This design was run with modified .lib files in place of the original ASAP7 PDK's. Gate delays, capacitances and power were changed (see the excerpt below), so these are not the results of the original ASAP7. The PDK's .lef, .gds and wire RC files are unchanged.

## src/rtl/scoreboard_regfile_pkg.sv

```systemverilog
// rtl/scoreboard_regfile_pkg.sv - shared widths and write-port priority helper
package scoreboard_regfile_pkg;

  localparam int REG_IDX_W  = 4;
  localparam int REG_DATA_W = 32;
  localparam int MAX_WRITE  = 32;
  localparam int PORT_W     = 5;

  typedef struct packed {
    logic              hit;
    logic [PORT_W-1:0] port;
  } wr_hit_t;

  // Scans upward so the highest-numbered matching port is the one reported.
  function automatic wr_hit_t highest_hit(input logic [MAX_WRITE-1:0] match);
    wr_hit_t res;
    res = '0;
    for (int p = 0; p < MAX_WRITE; p++) begin
      if (match[p]) begin
        res.hit  = 1'b1;
        res.port = PORT_W'(p);
      end
    end
    return res;
  endfunction

endpackage

```

## src/rtl/regfile_bypass_mux.sv

```systemverilog
// rtl/regfile_bypass_mux.sv - per read port forwarding, ready flag and zero-reg override
module regfile_bypass_mux
  import scoreboard_regfile_pkg::*;
#(
  parameter int INDEX_BIT_WIDTH = REG_IDX_W,
  parameter int DATA_BIT_WIDTH  = REG_DATA_W,
  parameter int N_WRITE         = 2,
  parameter int ZERO_REG_EN     = 1,
  parameter int BYPASS_EN       = 1
) (
  input  logic [INDEX_BIT_WIDTH-1:0]         rd_idx,
  input  logic [DATA_BIT_WIDTH-1:0]          reg_data,
  input  logic                               reg_pending,
  input  logic [N_WRITE-1:0]                 wr_en,
  input  logic [N_WRITE*INDEX_BIT_WIDTH-1:0] wr_idx,
  input  logic [N_WRITE*DATA_BIT_WIDTH-1:0]  wr_data,
  output logic [DATA_BIT_WIDTH-1:0]          rd_data,
  output logic                               rd_ready
);

  logic [N_WRITE-1:0] match;
  wr_hit_t            hit;

  always_comb begin
    match = '0;
    for (int p = 0; p < N_WRITE; p++) begin
      match[p] = wr_en[p] && (wr_idx[p*INDEX_BIT_WIDTH +: INDEX_BIT_WIDTH] == rd_idx);
    end
    hit = highest_hit(MAX_WRITE'(match));

    rd_data  = reg_data;
    rd_ready = ~reg_pending;
    if ((BYPASS_EN != 0) && hit.hit) begin
      rd_data  = wr_data[int'(hit.port)*DATA_BIT_WIDTH +: DATA_BIT_WIDTH];
      rd_ready = 1'b1;
    end
    if ((ZERO_REG_EN != 0) && (rd_idx == '0)) begin
      rd_data  = '0;
      rd_ready = 1'b1;
    end
  end

endmodule

```

## src/rtl/scoreboard_regfile.sv

```systemverilog
// rtl/scoreboard_regfile.sv - multi-port register file with bypass and pending scoreboard
module scoreboard_regfile
  import scoreboard_regfile_pkg::*;
#(
  parameter int INDEX_BIT_WIDTH = REG_IDX_W,
  parameter int DATA_BIT_WIDTH  = REG_DATA_W,
  parameter int N_READ          = 2,
  parameter int N_WRITE         = 2,
  parameter int ZERO_REG_EN     = 1,
  parameter int BYPASS_EN       = 1
) (
  input  logic                               clk,
  input  logic                               rst_n,
  input  logic [N_WRITE-1:0]                 wr_en,
  input  logic [N_WRITE*INDEX_BIT_WIDTH-1:0] wr_idx,
  input  logic [N_WRITE*DATA_BIT_WIDTH-1:0]  wr_data,
  input  logic [N_READ*INDEX_BIT_WIDTH-1:0]  rd_idx,
  output logic [N_READ*DATA_BIT_WIDTH-1:0]   rd_data,
  output logic [N_READ-1:0]                  rd_ready,
  input  logic                               rsv_en,
  input  logic [INDEX_BIT_WIDTH-1:0]         rsv_idx,
  output logic                               rsv_stall
);

  localparam int N_REGS = 1 << INDEX_BIT_WIDTH;

  logic [DATA_BIT_WIDTH-1:0] regs [N_REGS];
  logic [N_REGS-1:0]         pending;
  logic [N_REGS-1:0]         pending_nxt;
  logic [N_WRITE-1:0]        wr_en_eff;
  logic [N_WRITE-1:0]        rsv_match;
  logic                      rsv_zero;
  logic                      rsv_ok;
  wr_hit_t                   rsv_hit;

  // Keeps forwarded data off the read ports while reset is held.
  assign wr_en_eff = rst_n ? wr_en : '0;

  always_comb begin
    rsv_match = '0;
    for (int p = 0; p < N_WRITE; p++) begin
      rsv_match[p] = wr_en_eff[p] &&
                     (wr_idx[p*INDEX_BIT_WIDTH +: INDEX_BIT_WIDTH] == rsv_idx);
    end
    rsv_hit   = highest_hit(MAX_WRITE'(rsv_match));
    rsv_zero  = (ZERO_REG_EN != 0) && (rsv_idx == '0);
    rsv_stall = rsv_en && pending[rsv_idx] && !rsv_hit.hit && !rsv_zero;
    rsv_ok    = rsv_en && !rsv_stall && !rsv_zero;
  end

  // Write clears go first so a same-cycle reservation leaves the register pending.
  always_comb begin
    pending_nxt = pending;
    for (int p = 0; p < N_WRITE; p++) begin
      if (wr_en[p]) pending_nxt[wr_idx[p*INDEX_BIT_WIDTH +: INDEX_BIT_WIDTH]] = 1'b0;
    end
    if (rsv_ok) pending_nxt[rsv_idx] = 1'b1;
    if (ZERO_REG_EN != 0) pending_nxt[0] = 1'b0;
  end

  always_ff @(posedge clk or negedge rst_n) begin
    if (!rst_n) begin
      for (int i = 0; i < N_REGS; i++) regs[i] <= '0;
      pending <= '0;
    end else begin
      for (int p = 0; p < N_WRITE; p++) begin
        if (wr_en[p] && !((ZERO_REG_EN != 0) &&
                          (wr_idx[p*INDEX_BIT_WIDTH +: INDEX_BIT_WIDTH] == '0))) begin
          regs[wr_idx[p*INDEX_BIT_WIDTH +: INDEX_BIT_WIDTH]] <=
            wr_data[p*DATA_BIT_WIDTH +: DATA_BIT_WIDTH];
        end
      end
      pending <= pending_nxt;
    end
  end

  for (genvar r = 0; r < N_READ; r++) begin : g_rd
    logic [INDEX_BIT_WIDTH-1:0] idx;
    assign idx = rd_idx[r*INDEX_BIT_WIDTH +: INDEX_BIT_WIDTH];

    regfile_bypass_mux #(
      .INDEX_BIT_WIDTH (INDEX_BIT_WIDTH),
      .DATA_BIT_WIDTH  (DATA_BIT_WIDTH),
      .N_WRITE         (N_WRITE),
      .ZERO_REG_EN     (ZERO_REG_EN),
      .BYPASS_EN       (BYPASS_EN)
    ) u_mux (
      .rd_idx      (idx),
      .reg_data    (regs[idx]),
      .reg_pending (pending[idx]),
      .wr_en       (wr_en_eff),
      .wr_idx      (wr_idx),
      .wr_data     (wr_data),
      .rd_data     (rd_data[r*DATA_BIT_WIDTH +: DATA_BIT_WIDTH]),
      .rd_ready    (rd_ready[r])
    );
  end

endmodule

```

## config.mk

```make
export PLATFORM = asap7
export DESIGN_NAME = scoreboard_regfile
export DESIGN_NICKNAME = d
export VERILOG_FILES = /design/src/rtl/scoreboard_regfile_pkg.sv /design/src/rtl/regfile_bypass_mux.sv /design/src/rtl/scoreboard_regfile.sv
export SDC_FILE = /design/constraint.sdc
export NUM_CORES = 1
export LEC_CHECK = 0
export ABC_CLOCK_PERIOD_IN_PS = 270
export BUFFER_PORTS_ARGS = -buffer_cell BUFx2_ASAP7_75t_R
export CAP_MARGIN = 20
export CORE_UTILIZATION = 55
export CORNER = WC
export CTS_CLUSTER_SIZE = 28
export DETAILED_ROUTE_END_ITERATION = 6
export GPL_TIMING_DRIVEN = 1
export HOLD_SLACK_MARGIN = 10.0
export PLACE_DENSITY = 0.77
export SYNTH_ARGS = -nofsm -noshare
export SYNTH_HDL_FRONTEND = slang
export SYNTH_SLANG_ARGS = --single-unit
export WC_NLDM_LIB_FILES = /design/modified/asap7sc7p5t_AO_RVT_SS_nldm_211120.lib /design/modified/asap7sc7p5t_INVBUF_RVT_SS_nldm_220122.lib /design/modified/asap7sc7p5t_OA_RVT_SS_nldm_211120.lib /design/modified/asap7sc7p5t_SIMPLE_RVT_SS_nldm_211120.lib /design/modified/asap7sc7p5t_SEQ_RVT_SS_nldm_220123.lib
```

## constraint.sdc

```tcl
# times in ps, capacitances in fF
create_clock -name clk -period 270 [get_ports clk]
set_clock_uncertainty 5 [all_clocks]
set_input_delay 13.5 -clock clk [delete_from_list [all_inputs] [get_ports clk]]
set_output_delay 13.5 -clock clk [all_outputs]
set_load 2 [all_outputs]
```

## asap7_excerpts/config.mk

```make
# Excerpt of asap7/config.mk
# A value set with ?= is a default, which the design's own settings replace.
export DONT_USE_CELLS          = *x1p*_ASAP7* *xp*_ASAP7*
export DONT_USE_CELLS          += SDF* ICG*
export IO_PLACER_H             ?= M4
export IO_PLACER_V             ?= M5
export MIN_ROUTING_LAYER       ?= M2
export MIN_CLK_ROUTING_LAYER   ?= M4
export MAX_ROUTING_LAYER       ?= M7
```

## asap7_excerpts/tech.lef

```lef
# Excerpt of asap7/lef/asap7_tech_1x_201209.lef
LAYER M1
  TYPE ROUTING ;
  DIRECTION VERTICAL ;
  PITCH 0.036 ;
  WIDTH 0.018 ;
END M1
LAYER M2
  TYPE ROUTING ;
  DIRECTION HORIZONTAL ;
  WIDTH 0.018 ;
  PITCH 0.045 0.036 ;
END M2
LAYER M3
  TYPE ROUTING ;
  DIRECTION VERTICAL ;
  PITCH 0.036 ;
  WIDTH 0.018 ;
END M3
LAYER M4
  TYPE ROUTING ;
  DIRECTION HORIZONTAL ;
  PITCH 0.048 ;
  WIDTH 0.024 ;
END M4
LAYER M5
  TYPE ROUTING ;
  DIRECTION VERTICAL ;
  PITCH 0.048 ;
  WIDTH 0.024 ;
END M5
LAYER M6
  TYPE ROUTING ;
  DIRECTION HORIZONTAL ;
  PITCH 0.064 ;
  WIDTH 0.032 ;
END M6
LAYER M7
  TYPE ROUTING ;
  DIRECTION VERTICAL ;
  PITCH 0.064 ;
  WIDTH 0.032 ;
  TYPE ROUTING ;
  DIRECTION VERTICAL ;
END M7
# Excerpt of asap7/lef/asap7sc7p5t_28_R_1x_220121a.lef
SITE asap7sc7p5t
  CLASS CORE ;
  SIZE 0.054 BY 0.270 ;
END asap7sc7p5t
```

## asap7_excerpts/setRC.tcl

```tcl
# Excerpt of asap7/setRC.tcl
# kohm/um and fF/um, for estimates until the routed wires are extracted.
set_layer_rc -layer M2 -resistance 4.62311E-02 -capacitance 1.84542E-01
set_layer_rc -layer M3 -resistance 3.63251E-02 -capacitance 1.53955E-01
set_layer_rc -layer M4 -resistance 2.03083E-02 -capacitance 1.89434E-01
set_layer_rc -layer M5 -resistance 1.93005E-02 -capacitance 1.71593E-01
set_layer_rc -layer M6 -resistance 1.18619E-02 -capacitance 1.76146E-01
set_layer_rc -layer M7 -resistance 1.25311E-02 -capacitance 1.47030E-01
set_wire_rc -signal -resistance 3.23151E-02 -capacitance 1.73323E-01
set_wire_rc -clock -resistance 5.13971E-02 -capacitance 1.44549E-01
```

## asap7_excerpts/modified/cells.lib

```liberty
/* modified .lib: these are not the original PDK's values */
/* Excerpt of the modified library that the flow read. Cells: for some kinds of gate, the type with
   the most total area after synthesis (run 1). It also covers part of the worst setup path after
   synthesis (run 1). Delay tables are given for some arcs of that path, cut to the rows and columns
   near its slews and loads. The other tables are samples, cut to their first index points. All
   files have the units and conditions of the first. Everything else is left out. */
/* /design/modified/asap7sc7p5t_AO_RVT_SS_nldm_211120.lib (modified) */
library (asap7sc7p5t_AO_RVT_SS_nldm_211120) {
  delay_model : table_lookup;
  capacitive_load_unit (1,ff);
  leakage_power_unit : "1pW";
  time_unit : "1ps";
  voltage_unit : "1V";
  nom_voltage : 0.63;
  lu_table_template (delay_template_7x7_x1) {
    variable_1 : input_net_transition;
    variable_2 : total_output_net_capacitance;
  }
  power_lut_template (power_template_7x7_x1) {
    variable_1 : input_transition_time;
    variable_2 : total_output_net_capacitance;
  }
  cell (AO21x1_ASAP7_75t_R) {
    area : 0.08748;
    pin (Y) {
      direction : output;
      function : "(A1 * A2) + (B)";
      timing () {
        related_pin : "A1";
        timing_sense : positive_unate;
        timing_type : combinational;
        cell_rise (delay_template_7x7_x1) {
          index_1 ("10, 20, 40, 80");
          index_2 ("0.72, 1.44");
          values ( \
            "16.245, 19.5355", \
            "17.7746, 21.0436", \
            "20.5175, 23.8275", \
            "24.5888, 27.9422" \
          );
        }
      }
    }
    pin (A1) {
      direction : input;
      capacitance : 0.581392;
    }
    pin (A2) {
      direction : input;
      capacitance : 0.596925;
    }
    pin (B) {
      direction : input;
      capacitance : 0.597929;
    }
  }
  cell (AO221x1_ASAP7_75t_R) {
    area : 0.1458;
    leakage_power () {
      value : 621.06;
    }
    pin (Y) {
      direction : output;
      function : "(A1 * A2) + (B1 * B2) + (C)";
      internal_power () {
        related_pin : "C";
        when : "(!A1 * !A2 * !B1 * !B2)";
        rise_power (power_template_7x7_x1) {
          index_1 ("5, 10, 20");
          index_2 ("0.72, 1.44");
          values ( \
            "0.05708, 0.0590495", \
            "0.0561736, 0.058192", \
            "0.0540777, 0.0557731" \
          );
        }
      }
    }
    pin (A1) {
      direction : input;
      capacitance : 0.493985;
    }
    pin (A2) {
      direction : input;
      capacitance : 0.457275;
    }
    pin (B1) {
      direction : input;
      capacitance : 0.546531;
    }
    pin (B2) {
      direction : input;
      capacitance : 0.509699;
    }
    pin (C) {
      direction : input;
      capacitance : 0.506121;
    }
  }
}
/* /design/modified/asap7sc7p5t_INVBUF_RVT_SS_nldm_220122.lib (modified) */
library (asap7sc7p5t_INVBUF_RVT_SS_nldm_211120) {
  lu_table_template (delay_template_7x7_x1) {
    variable_1 : input_net_transition;
    variable_2 : total_output_net_capacitance;
  }
  cell (BUFx2_ASAP7_75t_R) {
    area : 0.0729;
    leakage_power () {
      value : 942.95;
    }
    pin (Y) {
      direction : output;
      function : "A";
      timing () {
        related_pin : "A";
        timing_sense : positive_unate;
        timing_type : combinational;
        cell_rise (delay_template_7x7_x1) {
          index_1 ("40, 80");
          index_2 ("2.88, 5.76, 11.52");
          values ( \
            "31.9169, 39.2725, 53.4133", \
            "39.7757, 47.2278, 61.4682" \
          );
        }
      }
    }
    pin (A) {
      direction : input;
      capacitance : 0.51663;
    }
  }
  cell (INVx1_ASAP7_75t_R) {
    area : 0.04374;
    leakage_power () {
      value : 558.655;
    }
    pin (Y) {
      direction : output;
      function : "!A";
      timing () {
        related_pin : "A";
        timing_sense : negative_unate;
        timing_type : combinational;
        cell_rise (delay_template_7x7_x1) {
          index_1 ("5, 10");
          index_2 ("0.72, 1.44, 2.88");
          values ( \
            "6.2597, 9.21268, 15.0436", \
            "7.37447, 10.3478, 16.1854" \
          );
        }
      }
    }
    pin (A) {
      direction : input;
      capacitance : 0.711882;
    }
  }
}
/* /design/modified/asap7sc7p5t_OA_RVT_SS_nldm_211120.lib (modified) */
library (asap7sc7p5t_OA_RVT_SS_nldm_211120) {
  lu_table_template (delay_template_7x7_x1) {
    variable_1 : input_net_transition;
    variable_2 : total_output_net_capacitance;
  }
  power_lut_template (power_template_7x7_x1) {
    variable_1 : input_transition_time;
    variable_2 : total_output_net_capacitance;
  }
  cell (OA211x2_ASAP7_75t_R) {
    area : 0.11664;
    leakage_power () {
      value : 1571.3;
    }
    pin (Y) {
      direction : output;
      function : "(A1 * B * C) + (A2 * B * C)";
      internal_power () {
        related_pin : "C";
        when : "(!A1 * A2 * B)";
        rise_power (power_template_7x7_x1) {
          index_1 ("5, 10, 20");
          index_2 ("1.44, 2.88, 5.76");
          values ( \
            "0.108153, 0.110987, 0.115017", \
            "0.107644, 0.110487, 0.114554", \
            "0.106749, 0.109817, 0.113827" \
          );
        }
      }
    }
    pin (A1) {
      direction : input;
      capacitance : 0.588273;
    }
    pin (A2) {
      direction : input;
      capacitance : 0.625824;
    }
    pin (B) {
      direction : input;
      capacitance : 0.474425;
    }
    pin (C) {
      direction : input;
      capacitance : 0.487703;
    }
  }
  cell (OAI21x1_ASAP7_75t_R) {
    area : 0.11664;
    pin (Y) {
      direction : output;
      function : "(!A1 * !A2) + (!B)";
      timing () {
        related_pin : "A1";
        timing_sense : negative_unate;
        timing_type : combinational;
        cell_rise (delay_template_7x7_x1) {
          index_1 ("10, 20");
          index_2 ("2.88, 5.76");
          values ( \
            "22.8389, 36.5349", \
            "25.1296, 38.8544" \
          );
        }
      }
    }
    pin (A1) {
      direction : input;
      capacitance : 1.33671;
    }
    pin (A2) {
      direction : input;
      capacitance : 1.13668;
    }
    pin (B) {
      direction : input;
      capacitance : 1.51783;
    }
  }
}
/* /design/modified/asap7sc7p5t_SIMPLE_RVT_SS_nldm_211120.lib (modified) */
library (asap7sc7p5t_SIMPLE_RVT_SS_nldm_211120) {
  lu_table_template (delay_template_7x7_x1) {
    variable_1 : input_net_transition;
    variable_2 : total_output_net_capacitance;
  }
  cell (AND2x2_ASAP7_75t_R) {
    area : 0.08748;
    leakage_power () {
      value : 1219.57;
    }
    pin (Y) {
      direction : output;
      function : "(A * B)";
    }
    pin (A) {
      direction : input;
      capacitance : 0.55937;
    }
    pin (B) {
      direction : input;
      capacitance : 0.612985;
    }
  }
  cell (AND3x1_ASAP7_75t_R) {
    area : 0.08748;
    pin (Y) {
      direction : output;
      function : "(A * B * C)";
      timing () {
        related_pin : "B";
        timing_sense : positive_unate;
        timing_type : combinational;
        cell_fall (delay_template_7x7_x1) {
          index_1 ("5, 10, 20");
          index_2 ("0.72, 1.44");
          values ( \
            "12.1337, 14.4208", \
            "13.1306, 15.416", \
            "15.2156, 17.5058" \
          );
        }
      }
    }
    pin (A) {
      direction : input;
      capacitance : 0.685835;
    }
    pin (B) {
      direction : input;
      capacitance : 0.638916;
    }
    pin (C) {
      direction : input;
      capacitance : 0.637929;
    }
  }
  cell (NAND2x1_ASAP7_75t_R) {
    area : 0.08748;
    leakage_power () {
      value : 367.164;
    }
    pin (Y) {
      direction : output;
      function : "(!A) + (!B)";
      timing () {
        related_pin : "A";
        timing_sense : negative_unate;
        timing_type : combinational;
        cell_fall (delay_template_7x7_x1) {
          index_1 ("40, 80, 160");
          index_2 ("0.72, 1.44");
          values ( \
            "16.6769, 20.4108", \
            "21.2264, 26.1588", \
            "26.2712, 33.3401" \
          );
        }
      }
    }
    pin (A) {
      direction : input;
      capacitance : 1.27636;
    }
    pin (B) {
      direction : input;
      capacitance : 1.27573;
    }
  }
  cell (NOR2x1_ASAP7_75t_R) {
    area : 0.08748;
    leakage_power () {
      value : 811.518;
    }
    pin (Y) {
      direction : output;
      function : "(!A * !B)";
      timing () {
        related_pin : "A";
        timing_sense : negative_unate;
        timing_type : combinational;
        cell_rise (delay_template_7x7_x1) {
          index_1 ("5, 10");
          index_2 ("0.72, 1.44");
          values ( \
            "13.3869, 17.851", \
            "14.9537, 19.4509" \
          );
        }
      }
    }
    pin (A) {
      direction : input;
      capacitance : 1.08124;
    }
    pin (B) {
      direction : input;
      capacitance : 1.099;
    }
  }
  cell (OR3x1_ASAP7_75t_R) {
    area : 0.08748;
    leakage_power () {
      value : 889.288;
    }
    pin (Y) {
      direction : output;
      function : "(A) + (B) + (C)";
      timing () {
        related_pin : "C";
        timing_sense : positive_unate;
        timing_type : combinational;
        cell_fall (delay_template_7x7_x1) {
          index_1 ("10, 20");
          index_2 ("0.72, 1.44");
          values ( \
            "31.4411, 35.367", \
            "32.8658, 36.7857" \
          );
        }
      }
    }
    pin (A) {
      direction : input;
      capacitance : 0.680982;
    }
    pin (B) {
      direction : input;
      capacitance : 0.63352;
    }
    pin (C) {
      direction : input;
      capacitance : 0.634166;
    }
  }
  cell (TIEHIx1_ASAP7_75t_R) {
    area : 0.04374;
    leakage_power () {
      value : 0.688397;
    }
    pin (H) {
      direction : output;
      function : "1";
    }
  }
  cell (XOR2x2_ASAP7_75t_R) {
    area : 0.16038;
    leakage_power () {
      value : 1645.77;
    }
    pin (Y) {
      direction : output;
      function : "(A * !B) + (!A * B)";
      timing () {
        related_pin : "A";
        timing_sense : positive_unate;
        timing_type : combinational;
        when : "!B";
        cell_rise (delay_template_7x7_x1) {
          index_1 ("5, 10, 20");
          index_2 ("1.44, 2.88, 5.76");
          values ( \
            "29.4809, 34.93, 44.3187", \
            "30.7808, 36.2183, 45.6004", \
            "33.0202, 38.4574, 47.8244" \
          );
        }
      }
    }
    pin (A) {
      direction : input;
      capacitance : 0.940453;
    }
    pin (B) {
      direction : input;
      capacitance : 1.00028;
    }
  }
}
/* /design/modified/asap7sc7p5t_SEQ_RVT_SS_nldm_220123.lib (modified) */
library (asap7sc7p5t_SEQ_RVT_SS_nldm_220123) {
  lu_table_template (delay_template_7x7) {
    variable_1 : input_net_transition;
    variable_2 : total_output_net_capacitance;
  }
  power_lut_template (passive_power_template_7x1) {
    variable_1 : input_transition_time;
  }
  cell (DFFASRHQNx1_ASAP7_75t_R) {
    area : 0.37908;
    leakage_power () {
      value : 1801.98;
    }
    pin (QN) {
      direction : output;
      function : "IQN";
      timing () {
        related_pin : "CLK";
        timing_sense : non_unate;
        timing_type : rising_edge;
        cell_rise (delay_template_7x7) {
          index_1 ("5, 10");
          index_2 ("1.44, 2.88, 5.76");
          values ( \
            "65.9981, 76.6493, 94.2778", \
            "67.4649, 78.113, 95.7409" \
          );
        }
      }
    }
    pin (CLK) {
      direction : input;
      capacitance : 0.559837;
      internal_power () {
        when : "(!D * !RESETN * !SETN * !QN)";
        rise_power (passive_power_template_7x1) {
          index_1 ("5, 10, 20");
          values ( \
            "0.233495, 0.231766, 0.229027" \
          );
        }
      }
    }
    pin (D) {
      direction : input;
      capacitance : 0.680876;
    }
    pin (RESETN) {
      direction : input;
      capacitance : 0.908192;
    }
    pin (SETN) {
      direction : input;
      capacitance : 1.32407;
    }
    ff (IQN,IQNN) {
      clear : "!SETN";
      clocked_on : "CLK";
      next_state : "!D";
      preset : "!RESETN";
    }
  }
}
```

Results with the modified .lib:
After elaboration in Yosys (flattened, before gate mapping)
Cells that the tools add are included. Widths: inputs -> output; s select.

Register bits after elaboration: 527. Input port bits: 89. Output and inout port bits: 67.

Magnitude comparators: 14. Eq/ne operators: 6. Shifts and indexed selects: 2. Multiplexer cells: 44. Bitwise logic cells: 11. Reductions and logical operators: 28.

Operators with widths (number): $bwmux 512 (2); $mux 512 (2); $mux 32 (10); $bmux 32 s4 (2); $demux 32 s4 (2); $shiftx 64x11->32 (2); $mux 16 (3); $mux 6 (6); $and 16x16->16 (2); $not 16->16 (2); $lt 4x5->1 const B (5); $eq 4x4->1 (6); $ge 5x5->1 const B (4); $logic_not 4->1 (5); $not 4->5 (4); $logic_and 1x1->1 (18); $or 16x16->16 (1); $bmux 1 s4 (3); $demux 1 s4 (3); $ge 4x1->1 const B (3); $lt 5x1->1 const B (2); $mux 1 (10); $logic_not 1->1 (5); $mux 2 (1); $not 1->1 (2).

Longest topological paths before layout
Gate-level depths: netlist (run 1).

Word-level depth: 11. Depth in mapped cells: 10. Depth with buffers taken out: 6.

By module
A second synthesis (run 1) with hierarchy kept.

Cell total of the unflattened synthesis: 4685. Area, all modules: 592.546 µm².

By module, submodules not included: scoreboard_regfile (times used 1, cells an instance 4313, area each 553.676 µm²); regfile_bypass_mux (times used 2, cells an instance 186, area each 19.435 µm²).

Least setup slack after synthesis (run 1)
Ideal clock, no wire load.

Path type: register to register. From: register pending[15]. To: register pending[10]. Library setup time: 26.3 ps. Arrival time: 280.7 ps. Setup slack: -42.1 ps. Stages on the path, launching flop included: 8. Clock period less this slack: 312.1 ps. Path through: DFFASRHQNx1 -> NAND2x1 -> OA211x2 -> OR3x1 -> AND3x1 -> OAI21x1 -> BUFx2 -> AO21x1.

Cells in the longest elaborated chain, start to end: 9.

RTL lines: from (decl) (RTL line scoreboard_regfile.sv:28) `logic [N_REGS-1:0] pending;`; from (signal assigned) (RTL line scoreboard_regfile.sv:73) `pending <= pending_nxt;`; $bmux 1 s4 (RTL line scoreboard_regfile.sv:47) `rsv_stall = rsv_en && pending[rsv_idx] && !rsv_hit.hit && !rsv_zero;`; $mux 1 (not written as such) (RTL line scoreboard_regfile.sv:47); $logic_and 1x1->1 (3 in series) (RTL line scoreboard_regfile.sv:47); $logic_not 1->1 (RTL line scoreboard_regfile.sv:48) `rsv_ok = rsv_en && !rsv_stall && !rsv_zero;`; $logic_and 1x1->1 (2 in series) (RTL line scoreboard_regfile.sv:48); $mux 16 (RTL line scoreboard_regfile.sv:57) `if (rsv_ok) pending_nxt[rsv_idx] = 1'b1;`; net pending_nxt[10] (RTL line scoreboard_regfile.sv:29) `logic [N_REGS-1:0] pending_nxt;`.

The timed path passes the listed nets, and every way through them passes these cells. The select of a mux whose other input is x is not followed.

Worst setup path after layout (run 1)
From: register regs[95] (netlist name). To: output port rd_data[63].

Cells in the longest elaborated chain, start to end: 5.

RTL lines: from (decl) (RTL line scoreboard_regfile.sv:27) `logic [DATA_BIT_WIDTH-1:0] regs [N_REGS];`; from (signal, indexed assignment) (RTL line scoreboard_regfile.sv:69) `regs[wr_idx[p*INDEX_BIT_WIDTH +: INDEX_BIT_WIDTH]] <=`; $bmux 32 s4 (RTL line scoreboard_regfile.sv:89) `.reg_data (regs[idx]),`; $mux 32 (not written as such) (2 in series) (RTL line scoreboard_regfile.sv:89); $mux 32 (RTL line regfile_bypass_mux.sv:33) `if ((BYPASS_EN != 0) && hit.hit) begin`; $mux 32 (RTL line regfile_bypass_mux.sv:37) `if ((ZERO_REG_EN != 0) && (rd_idx == '0)) begin`; to (decl) (RTL line scoreboard_regfile.sv:18) `output logic [N_READ*DATA_BIT_WIDTH-1:0] rd_data,`.

Every way passes these cells. The select of a mux whose other input is x is not followed.

Cells and area after synthesis (run 1), for the excerpt's cell types
Instances and area: DFFASRHQNx1 (number 495, total area 187.645 µm²); OA211x2 (number 599, total area 69.867 µm²); AO221x1 (number 362, total area 52.780 µm²); NAND2x1 (number 574, total area 50.214 µm²); BUFx2 (number 542, total area 39.512 µm²); NOR2x1 (number 356, total area 31.143 µm²); INVx1 (number 415, total area 18.152 µm²); AO21x1 (number 178, total area 15.571 µm²); OR3x1 (number 157, total area 13.734 µm²); AND2x2 (number 125, total area 10.935 µm²); AND3x1 (number 99, total area 8.661 µm²); XOR2x2 (number 21, total area 3.368 µm²); OAI21x1 (number 2, total area 0.233 µm²); TIEHIx1 (number 1, total area 0.044 µm²); other types (17) (number 696, total area 74.227 µm²); total (number 4622, total area 576.085 µm²).

Cell delays on the worst setup path before layout (run 1)
Ideal clock, no wire load.

Path type: register to register. Clock arrival at the launching flip-flop: 0.0 ps.

Arcs: DFFASRHQNx1 (pins CLK to QN, edges rise to rise, input transition 0.0 ps, load 4.51 fF, cell delay 85.2 ps, arrival at the output 85.2 ps); NAND2x1 (pins A to Y, edges rise to fall, input transition 66.4 ps, load 0.47 fF, cell delay 18.1 ps, arrival at the output 103.3 ps); OA211x2 (pins B to Y, edges fall to fall, input transition 18.3 ps, load 0.63 fF, cell delay 40.2 ps, arrival at the output 143.4 ps); OR3x1 (pins C to Y, edges fall to fall, input transition 15.3 ps, load 0.63 fF, cell delay 31.7 ps, arrival at the output 175.1 ps); AND3x1 (pins B to Y, edges fall to fall, input transition 12.7 ps, load 1.32 fF, cell delay 15.6 ps, arrival at the output 190.7 ps); OAI21x1 (pins A1 to Y, edges fall to rise, input transition 10.5 ps, load 4.00 fF, cell delay 28.3 ps, arrival at the output 219.0 ps); BUFx2 (pins A to Y, edges rise to rise, input transition 50.6 ps, load 5.94 fF, cell delay 41.8 ps, arrival at the output 260.9 ps); AO21x1 (pins A1 to Y, edges rise to rise, input transition 36.5 ps, load 0.68 fF, cell delay 19.9 ps, arrival at the output 280.7 ps).

Arrival time: 280.7 ps. Data required time: 238.7 ps. Setup slack: -42.1 ps.

Results with the modified .lib:
==> results.md, run 1 <==
- WL per Instance: 3.45 um
- Antenna fix cells: 0
- PwrDens: 10700 nW/um2
- Worst-Margin Slew: 284 ps
- Total grt overflow: 0
- Std cell rows: 119
- RD Place Congestion: between 0.6 and 0.7
- Worst EP required: 252 ps
- Routed Wire Length: between 20000 and 25000 um
- Lkg Pwr: 4050 nW
- Core area: 1040 um2
- Startpoint Class: flop
- Syn_area_per_cell: 0.125 um2
- Chip width: 34.4 um
- Crit-path max FO: 3
- Cell Count Post-Placement: 6014
- Share of layout cells above drive strength 1: 47.9%
- Vias in the first global route: 48700
- Pre-CTS WS: -95.3 ps
- Clk buf depth: 3
- Routed via count: 57600
- Post-Layout Cell Count: 6373
- Initial DRC count: approximately 2500
- Critical path endpoint category: primary output
- First-pass GRT wire length: ~30000 um
- Worst reg-to-reg setup slack: -62 ps
- Synthesized flop and latch total: 495
- Max Freq: 2.34 GHz
- Detailed-route DRC error count: 0
- Initial Util: 55.5%
- Min-Delay Path Class: input port to async pin
- Final Cycle Share: 158%
- Fin area: just over 700 um2
- Die extent in y: 34.4 um
- Clock transition at path regs: 19 ps
- # setup viols final: 82
- Crit path kind: flop to primary output
- Slew Limit Fails: 0
- Violated checks: negative setup slack
- Critical Path AT: 409 ps
- Fillers: slightly above 5000
- Status: finished, violations left
- Nets@finish: 6143
- Post-DRT Antenna Nets: 0
- Synth Warn #: 1
- Crit path to: rd_data[63]
- CTS Sinks: 495
- Die area: 1180 um2
- Max IR drop VDD: between 0.01 and 0.015 V
- H-tree Lvls: 2
- Post-layout minimum cycle time: 427 ps
- Clk Latency, worst-skew pair: 103 ps
- RSZ-0062 raised after global routing: yes
- P&R area growth vs syn: 23.2%
- Slew headroom: 11.2%
- Root buffer cell: BUFx8
- CTS tree: done
- Post-Synthesis Cell Area: 576 um2
- Placed inst area: 668 um2
- Post-DP HPWL: 14800 um
- R2R depth: 9
- Largest net degree at the start of global routing: 86
- Crit path launch: regs[95]
- Post-synthesis sequential area ratio: 32.6%
- Max-cap violations: 0
- Final Hold Vio Count: 0
- First drt pass iteration count: 5
- Post-DR vias/cell: 9.04
- WHS: 12.2 ps
- Synth cell types: 31
- Total track usage: 21.4%
- Final Worst Setup Slack: -157 ps
- IO Port Bufs: 155
- Worst R2R Start: pending[5]
- Top Ports: around 160
- Synthesized instance count: 4622
- CTS buffer count: 34
- Critical R2R Capture: pending[2]
==> flip-flops by register name, summed over array words and instances, names as in the netlist <==
register and count:
pending 15, regs 480
==> Yosys cell counts <==
| library cell | n | area share (%) |
|---|---|---|
| OR2x2 | 34 | 0.52 |
| OA21x2 | 487 | 8.6 |
| DFFASRHQNx1 | 495 | 33 |
| XOR2x2 | 21 | 0.58 |
| AND3x1 | 99 | 1.5 |
| OR5x1 | 5 | 0.10 |
| AND2x2 | 125 | 1.9 |
| AOI211x1 | 4 | 0.12 |
| OA211x2 | 599 | 12 |
| OAI21x1 | 2 | 0.040 |
| NOR2x1 | 356 | 5.4 |
| AO32x1 | 9 | 0.18 |
| XOR2x1 | 1 | 0.030 |
| AO221x1 | 362 | 9.2 |
| AND4x1 | 12 | 0.21 |
| OR3x2 | 3 | 0.053 |
| BUFx4f | 8 | 0.16 |
| AOI21x1 | 7 | 0.14 |
| INVx1 | 415 | 3.2 |
| OA33x2 | 63 | 1.6 |
| NOR3x1 | 3 | 0.084 |
| BUFx6f | 8 | 0.20 |
| BUFx2 | 542 | 6.9 |
| AND5x1 | 3 | 0.061 |
| AO21x1 | 178 | 2.7 |
| NAND2x1 | 574 | 8.7 |
| OR3x1 | 157 | 2.4 |
| BUFx3 | 45 | 0.68 |
| TIEHIx1 | 1 | 0.0076 |
| OR4x1 | 2 | 0.035 |
| OA31x2 | 2 | 0.076 |
==> critical path: stages, from the launching register on <==
cell and delay [ps]:
DFFASRHQNx1 86, NAND2x1 18, OA211x2 41, OR3x1 34, AO21x1 25, AO221x1 27
OA211x2 47, BUFx6f 23
==> power breakdown <==
group          switching [mW]  internal [mW]
Clock                   0.757          0.676
Combinational            1.66           1.67
Sequential              0.407           2.39
Total                    2.82           4.74
==> stage by stage <==
stage | utilization (%) | total power [mW] | TNS (ps)
6_report | 68.4 | 7.56 | -10202
3_5_place_dp | 64.4 | 5.84 | -24125
3_3_place_gp | 64.4 | 5.80 | -23903
5_1_grt | 68.4 | 7.71 | -10809
2_1_floorplan | - | 4.99 | -1806
4_1_cts | 68.2 | 7.43 | -10120
==> metal layers <==
| metal | up-vias | global-route usage [%] | routed length (um) |
|---|---|---|---|
| M7 | - | 0.267 | 30 |
| M6 | 9 | 0.0311 | 94 |
| M5 | 133 | 6.79 | 1290 |
| M4 | 1279 | 12.1 | 5600 |
| M3 | 8184 | 41.4 | 9920 |
| M2 | 29200 | 45.2 | 5070 |
| M1 | 18800 | - | - |
==> what timing repair did <==
| item | 4_1_cts | 5_1_grt |
|---|---|---|
| pin swaps | 136 | 55 |
| setup buffers | 51 | 19 |
| hold buffers | 234 | 0 |
| gates cloned | 0 | 1 |
| hold endpoints to repair | 595 | 0 |
| setup endpoints to repair | 82 | 82 |
==> cell families (layout without fill, tap and decap cells) <==
| group | count (synthesis) | after routing | share of synthesized area, % |
|---|---|---|---|
| AO/OA/AOI/OAI | 1713 | 1713 | 34.8 |
| XOR/XNOR | 22 | 22 | 0.615 |
| buffers and inverters | 1018 | 1977 | 11.1 |
| flip-flops | 495 | 495 | 32.6 |
| other | 1 | 495 | 0.00759 |
| AND/OR/NAND/NOR | 1373 | 1373 | 21.0 |
==> worst min path at each step <==
stage                      startpoint           to  slack [ps]  cells past startpoint
after floorplan                 rst_n  pending[10]         -14                      0
final                           rst_n   pending[8]          12                      5
after detailed placement  wr_data[36]    regs[420]          51                      2
after CTS                 wr_data[31]     regs[63]          10                      5
after global routing      wr_data[59]    regs[347]          12                      4
after global placement    wr_data[36]    regs[420]          50                      2
==> area by class of cell <==
class	count	area, um2	area share, %
clock buffers	53	13.3	1.87
clock inverters	4	0.525	0.0740
inverters	415	18.3	2.57
multi-input cells	3108	325	45.8
flip-flops and latches	495	188	26.4
well taps	298	8.69	1.22
tie cells	495	21.7	3.05
repair buffers	1505	135	19.0
==> cells in the final DEF, fill, tap and decap left out, types with 30 or more instances in the layout <==
| cell | netlist | layout |
|---|---|---|
| AND2x2 | 125 | 124 |
| AND3x1 | 99 | 97 |
| AO21x1 | 178 | 177 |
| AO221x1 | 362 | 362 |
| BUFx16f | 0 | 30 |
| BUFx2 | 542 | 994 |
| BUFx3 | 45 | 198 |
| BUFx5 | 0 | 36 |
| BUFx6f | 8 | 276 |
| DFFASRHQNx1 | 495 | 495 |
| INVx1 | 415 | 409 |
| NAND2x1 | 574 | 571 |
| NOR2x1 | 356 | 354 |
| OA211x2 | 599 | 599 |
| OA21x2 | 487 | 487 |
| OA33x2 | 63 | 63 |
| OR2x2 | 34 | 34 |
| OR3x1 | 157 | 157 |
| TIEHIx1 | 1 | 495 |
(Power assumes the default switching activity.)
==> inputs of run 2 (changes only) <==
--- a/config.mk
+++ b/config.mk
@@ -5,16 +5,17 @@
 export SDC_FILE = /design/constraint.sdc
 export NUM_CORES = 1
 export LEC_CHECK = 0
-export ABC_CLOCK_PERIOD_IN_PS = 270
+export ABC_CLOCK_PERIOD_IN_PS = 446
 export BUFFER_PORTS_ARGS = -buffer_cell BUFx2_ASAP7_75t_R
 export CAP_MARGIN = 20
+export CORE_MARGIN = 0.5
 export CORE_UTILIZATION = 55
 export CORNER = WC
 export CTS_CLUSTER_SIZE = 28
 export DETAILED_ROUTE_END_ITERATION = 6
 export GPL_TIMING_DRIVEN = 1
 export HOLD_SLACK_MARGIN = 10.0
-export PLACE_DENSITY = 0.77
+export PLACE_DENSITY = 0.74
 export SYNTH_ARGS = -nofsm -noshare
 export SYNTH_HDL_FRONTEND = slang
 export SYNTH_SLANG_ARGS = --single-unit
==> constraint.sdc (replaced) <==
# times in ps, capacitances in fF
create_clock -name clk -period 446 [get_ports clk]
set_clock_uncertainty 5 [all_clocks]
set_input_delay 22.3 -clock clk [delete_from_list [all_inputs] [get_ports clk]]
set_output_delay 22.3 -clock clk [all_outputs]
set_load 2 [all_outputs]
Results with the modified .lib:
==> run 2 against run 1 <==
- the run now ends clean
- cell area decreased by 11%
- highest routed layer unchanged
- via count decreased by 6.3%
- largest cell class unchanged
- total power decreased by 44%
- worst hold slack improved by 3.3 ps
- wire length decreased by 4.2%
- combinational power decreased by 51%
==> results.md, run 2 (synthesis results as in run 1) <==
- Status: completed
- P&R area growth vs syn: 9.40%
- CP top delay family: compound AO/OA/AOI/OAI gates
- Detailed-route DRC error count: 0
- H-tree Lvls: 2
- Final Hold Vio Count: 0
- Footprint of the multi-input gates: about 320 um2
- Crit-path cells: BUFx3, NAND2x1, OA211x2, OA33x2, AO21x1, OA211x2, BUFx2
- Top Ports: about 160
- Clk Latency, worst-skew pair: 103 ps
- Power Total: 4.21 mW
- Commonest non-fill, non-tap cells in the layout: 599 x OA211x2, 574 x NAND2x1, 508 x BUFx2
- M3 usage: 42.8%
- Die extent in y: 33.4 um
- Fillers: 5654
- Most used cell, CP: OA211x2
- CTS tree: done
- Routed Wire Length: about 21000 um
- Clock transition at path regs: 20 ps
- M2 wire length: 5240 um
- Final Util: 60.7%
- Total track usage: 21.8%
- Crit-path max cell delay: 84 ps
- Worst EP required: 419 ps
- Initial Util: 55.5%
- Post-layout minimum cycle time: 445 ps
- Max Freq: 2.25 GHz
- Worst reg-to-reg setup slack: 87 ps
- Commonest non-fill, non-tap cell in the layout: OA211x2
- Die area: 1110 um2
- Crit path kind: flop to primary output
- Biggest register: regs
- Post-DRT Antenna Nets: 0
- Grt peak-use layer: M2
- Worst path slowest cell: DFFASRHQNx1
- Final Cycle Share: approximately 100%
- Vias in the first global route: 43900
- Top flop regs: regs: 480 flops, pending: 15 flops
- FF/Latch Area: 188 um2
- Antenna fix cells: 0
- Std cell rows: 119
- Cell Count Post-Placement: 5208
- Post-DP HPWL: 12700 um
- Critical Path AT: 418 ps
- Total grt overflow: 0
- CP bufs+invs: 2
- CTS buffer count: 34
- Max-cap violations: 0
- RSZ-0062 raised after global routing: yes
- Root buffer cell: BUFx8
- Lkg Pwr: 3210 nW
- Slew headroom: about a tenth
- Core area: between 1000 and 1500 um2
- Min-Delay Path Class: input port to flop
- IO Port Bufs: 155
- Startpoint Class: flop
- Critical path endpoint category: primary output
- PwrDens: between 6000 and 7000 nW/um2
- WL per Instance: 3.80 um
- # setup viols final: 0
- Max reg flops: 480
- RD Place Congestion: about 0.64
- Max IR drop VDD: 0.00536 V
- First-pass GRT wire length: 28900 um
- Crit-path max FO: 3
- Slew Limit Fails: 0
- Initial DRC count: 2633
- Share of layout cells above drive strength 1: 39.5%
- Post-Layout Cell Count: approximately 5500
- M4 Use GR: 11.3%
- Clk buf depth: 3
- M3 WL: 9730 um
- Nets@finish: roughly 5300
- Worst-Margin Slew: 288 ps
- Routed via count: ~54000
- WL M4: 5000 um
- WHS: 15.5 ps
- First drt pass iteration count: 7
- Post-DR vias/cell: 9.74
- M2 GRT Util: a little under half
- CTS Sinks: 495
- Chip width: 33.4 um
- Largest net degree at the start of global routing: 79
-- run 2: layout make-up --
class	count	area share, %
tie cells	495	3.44
clock buffers	48	1.97
repair buffers	675	8.90
flip-flops and latches	495	29.8
clock inverters	9	0.125
inverters	415	2.90
multi-input cells	3108	51.5
well taps	298	1.38
-- run 2: stage by stage --
stage	area [um2]	TNS [ps]	setup slack, ps
floorplan	598	0	122
global placement	596	0	34.8
detailed placement	596	0	33.1
CTS	625	-1.18	-1.18
global route	630	-16.0	-6.92
finish	630	0	0.861
-- run 2: routing by layer --
layer / up-vias / share of wire, %
M6: 11 / 0.37
M3: 7580 / 46
M5: 80 / 4.7
M4: 970 / 24
M1: 17100 / -
M2: 28200 / 25
M7: - / 0.17
-- run 2: report_power, final --
part,internal [mW],switching [mW]
sequential,1.45,0.300
combinational,0.771,0.846
clock,0.385,0.458
-- run 2: worst min-delay path, delay by kind of cell --
kind | cells | cell delay, ps
AND/OR/NAND/NOR | 1 | 29
AO/OA/AOI/OAI | 2 | 36
buffers and inverters | 2 | 51
-- run 2: path summary, 6_finish.rpt --
| check | start | end | cells after the start |
|---|---|---|---|
| min in group asynchronous | rst_n | pending[13] | 5 |
| setup / recovery | regs[91] | rd_data[27] | 7 |
| max in group asynchronous | rst_n | regs[64] | 6 |
| hold / removal | wr_data[2] | regs[194] | 5 |
| hold reg to reg | pending[6] | pending[6] | 2 |
| setup reg to reg | pending[11] | pending[7] | 8 |
-- run 2: repair_timing --
action                                  in CTS  in global routing
hold buffers                               213                  0
pin swaps                                    1                 13
endpoints found under the hold margin      708                  0
endpoints found under the setup margin       8                 20
resized for setup                            0                  6
setup buffers                               10                 54
==> inputs of run 3 (changes only) <==
--- a/config.mk
+++ b/config.mk
@@ -11,6 +11,7 @@
 export CORE_MARGIN = 0.5
 export CORE_UTILIZATION = 55
 export CORNER = WC
+export CTS_BUF_LIST = BUFx4_ASAP7_75t_R
 export CTS_CLUSTER_SIZE = 28
 export DETAILED_ROUTE_END_ITERATION = 6
 export GPL_TIMING_DRIVEN = 1
Results with the modified .lib:
==> run 3 against run 2 <==
- the run now ends with negative setup slack unresolved
- sequential cell count unchanged
- utilization grew 3.1 points
- die area unchanged
- sequential share of layout area decreased by 1.5 points
- global-route usage is 0.73 points higher
- worst hold slack better by 4.5 ps
- non-clock buffer count increased by 343
- cell area increased by 5.2%
- worst setup slack lost 19 ps
- fmax decreased by 4.1%
- clock power is 4.5% higher
- via count increased by 4.0%
- critical endpoint is now rd_data[50]
- largest cell class unchanged
==> results.md, run 3 (synthesis results as in run 1) <==
- Status: finished, violations left
- Violated checks: negative setup slack
- Crit-path max cell delay: approximately 90 ps
- Worst Hold Endpoint: regs[340]
- Crit-path max FO: 3
- Final Hold Vio Count: 0
- Placed inst area: 596 um2
- Final Worst Setup Slack: -18.1 ps
- Crit path kind: flop to primary output
- Root buffer cell: BUFx4
- Max-cap violations: 0
- Hold depth: 8
- Detailed-route DRC error count: 0
- Fin area: 663 um2
- Antenna fix cells: 0
- M3 WL: slightly below 10000 um
- # setup viols final: 29
- Nets@finish: between 5000 and 6000
- Slew headroom: 6.99%
- Post-DP HPWL: 12700 um
- Min-Delay Path Class: input port to flop
- Chip width: 33.4 um
- Combinational share of power: between 40 and 50%
- Die area: 1110 um2
- First drt pass iteration count: 5
- Max IR drop VDD: 0.00434 V
- Commonest non-fill, non-tap cells in the layout: 743 x BUFx2, 599 x OA211x2, 574 x NAND2x1
- Post-DRT Antenna Nets: 0
- Fillers: 5519
- Total grt overflow: 0
- Critical Path AT: 437 ps
- Critical R2R Capture: pending[7]
- Slew Limit Fails: 0
- Clk Latency, worst-skew pair: 131 ps
- Total track usage: 22.5%
- Worst EP required: approximately 420 ps
- CTS tree: done
- Routed via count: 56100
- Critical path endpoint category: primary output
- Startpoint Class: flop
- WL M4: 5310 um
- Total negative setup slack: -263 ps
- Post-layout minimum cycle time: 464 ps
- Share of layout cells above drive strength 1: 44.3%
- CTS Sinks: 495
- P&R area growth vs syn: 15.1%
- Std cell rows: 119
- R2R depth: 9
- Sw Pwr: 1.68 mW
- Power Total: 4.43 mW
- WL per Instance: around 3.6 um
- Initial Util: 55.5%
- Post-DR vias/cell: 9.36
- Switch share: 38.0%
- H-tree Lvls: 3
- Worst R2R Start: pending[9]
- Vias in the first global route: 46600
- Clock transition at path regs: 22 ps
- First-pass GRT wire length: 30000 um
- IO Port Bufs: approximately 160
- Crit-path cells: BUFx3, NAND2x1, OA211x2, OR3x1, AO32x1, OA211x2, BUFx6f
- Die extent in y: 33.4 um
- Top flop regs: regs: 480 flops, pending: 15 flops
- Core area: 1040 um2
- Initial DRC count: 2789
- CTS buffer count: 101
- Largest net degree at the start of global routing: just under 80
- Flop pwr share: around 39%
- Min-delay src: wr_data[20]
- Max Freq: 2.15 GHz
- Worst-Margin Slew: 298 ps
- PwrDens: 6680 nW/um2
- Top Ports: 156
- RD Place Congestion: around 0.64
- Worst path slowest cell: DFFASRHQNx1
- Max reg flops: 480
- Post-Layout Cell Count: 5994
- RSZ-0062 raised after global routing: yes
- Biggest register: regs
- Clk buf depth: 3
- Final Cycle Share: 104%
- Cell Count Post-Placement: ~5200
- Commonest non-fill, non-tap cell in the layout: BUFx2
- M2 wire length: ~5200 um
- Most used cell, CP: OA211x2
- Lkg Pwr: 3430 nW
- Internal Power: 2.74 mW
- Routed Wire Length: 21700 um
- Clock share of power: 19.9%
- Worst reg-to-reg setup slack: 77 ps
- Top sig layer: M7
==> run 3: power groups by stage <==
stage | combinational (mW) | sequential [mW] | clock, mW
after global routing | 1.88 | 1.73 | 0.912
after global placement | 1.47 | 1.76 | 0
after CTS | 1.73 | 1.71 | 0.866
final | 1.83 | 1.72 | 0.881
after floorplan | 1.28 | 1.73 | 0
after detailed placement | 1.49 | 1.76 | 0
==> run 3: metal layers <==
layer	GRT usage, %	vias up
M2	48.3	28900
M5	6.77	88
M6	0.197	8
M7	0.215	-
M4	12.1	1131
M3	43.6	7944
M1	-	18000
==> run 3: cell type report <==
cell class | instances | area [um2] | share of cell area [%]
Timing Repair Buffer | 1018 | 85.6 | 12.9
Tap cell | 298 | 8.69 | 1.31
Tie cell | 495 | 21.7 | 3.27
Sequential cell | 495 | 188 | 28.3
Multi-Input combinational cell | 3108 | 325 | 49.0
Clock buffer | 151 | 15.4 | 2.32
Clock inverter | 14 | 0.846 | 0.128
Inverter | 415 | 18.3 | 2.75
==> run 3: worst max-delay path: cells and delay by family (launching register included) <==
kind / cells / cell delay [ps]
AO/OA/AOI/OAI: 3 / 124
buffers and inverters: 2 / 50
flip-flops: 1 / 88
AND/OR/NAND/NOR: 2 / 42
==> run 3: what timing repair did <==
action                                 in CTS  in global routing
setup endpoints to repair                  56                 67
endpoints found under the hold margin     708                  6
hold buffers                              375                  2
setup buffers                             189                 55
resized for setup                         105                 31
pin swaps                                  71                 69
==> run 3: through the flow <==
stage | utilization [%] | worst slack, ps | hold WS (ps)
2_1_floorplan | - | 122 | -5.02
3_3_place_gp | 57.4 | 34.8 | 22.7
3_5_place_dp | 57.4 | 33.1 | 22.9
4_1_cts | 63.4 | -24.5 | 10.2
5_1_grt | 63.9 | -32.3 | 10.0
6_report | 63.9 | -18.1 | 20.0
==> run 3: worst max-delay path by stage <==
stage / depth (start not counted) / end / startpoint / slack (ps)
floorplan: 8 / rd_data[33] / rd_idx[7] / 122
global placement: 9 / rd_data[42] / rd_idx[5] / 35
detailed placement: 9 / rd_data[37] / rd_idx[5] / 33
CTS: 7 / rd_data[59] / regs[91] / -24
global route: 7 / rd_data[27] / regs[91] / -32
finish: 7 / rd_data[50] / regs[338] / -18
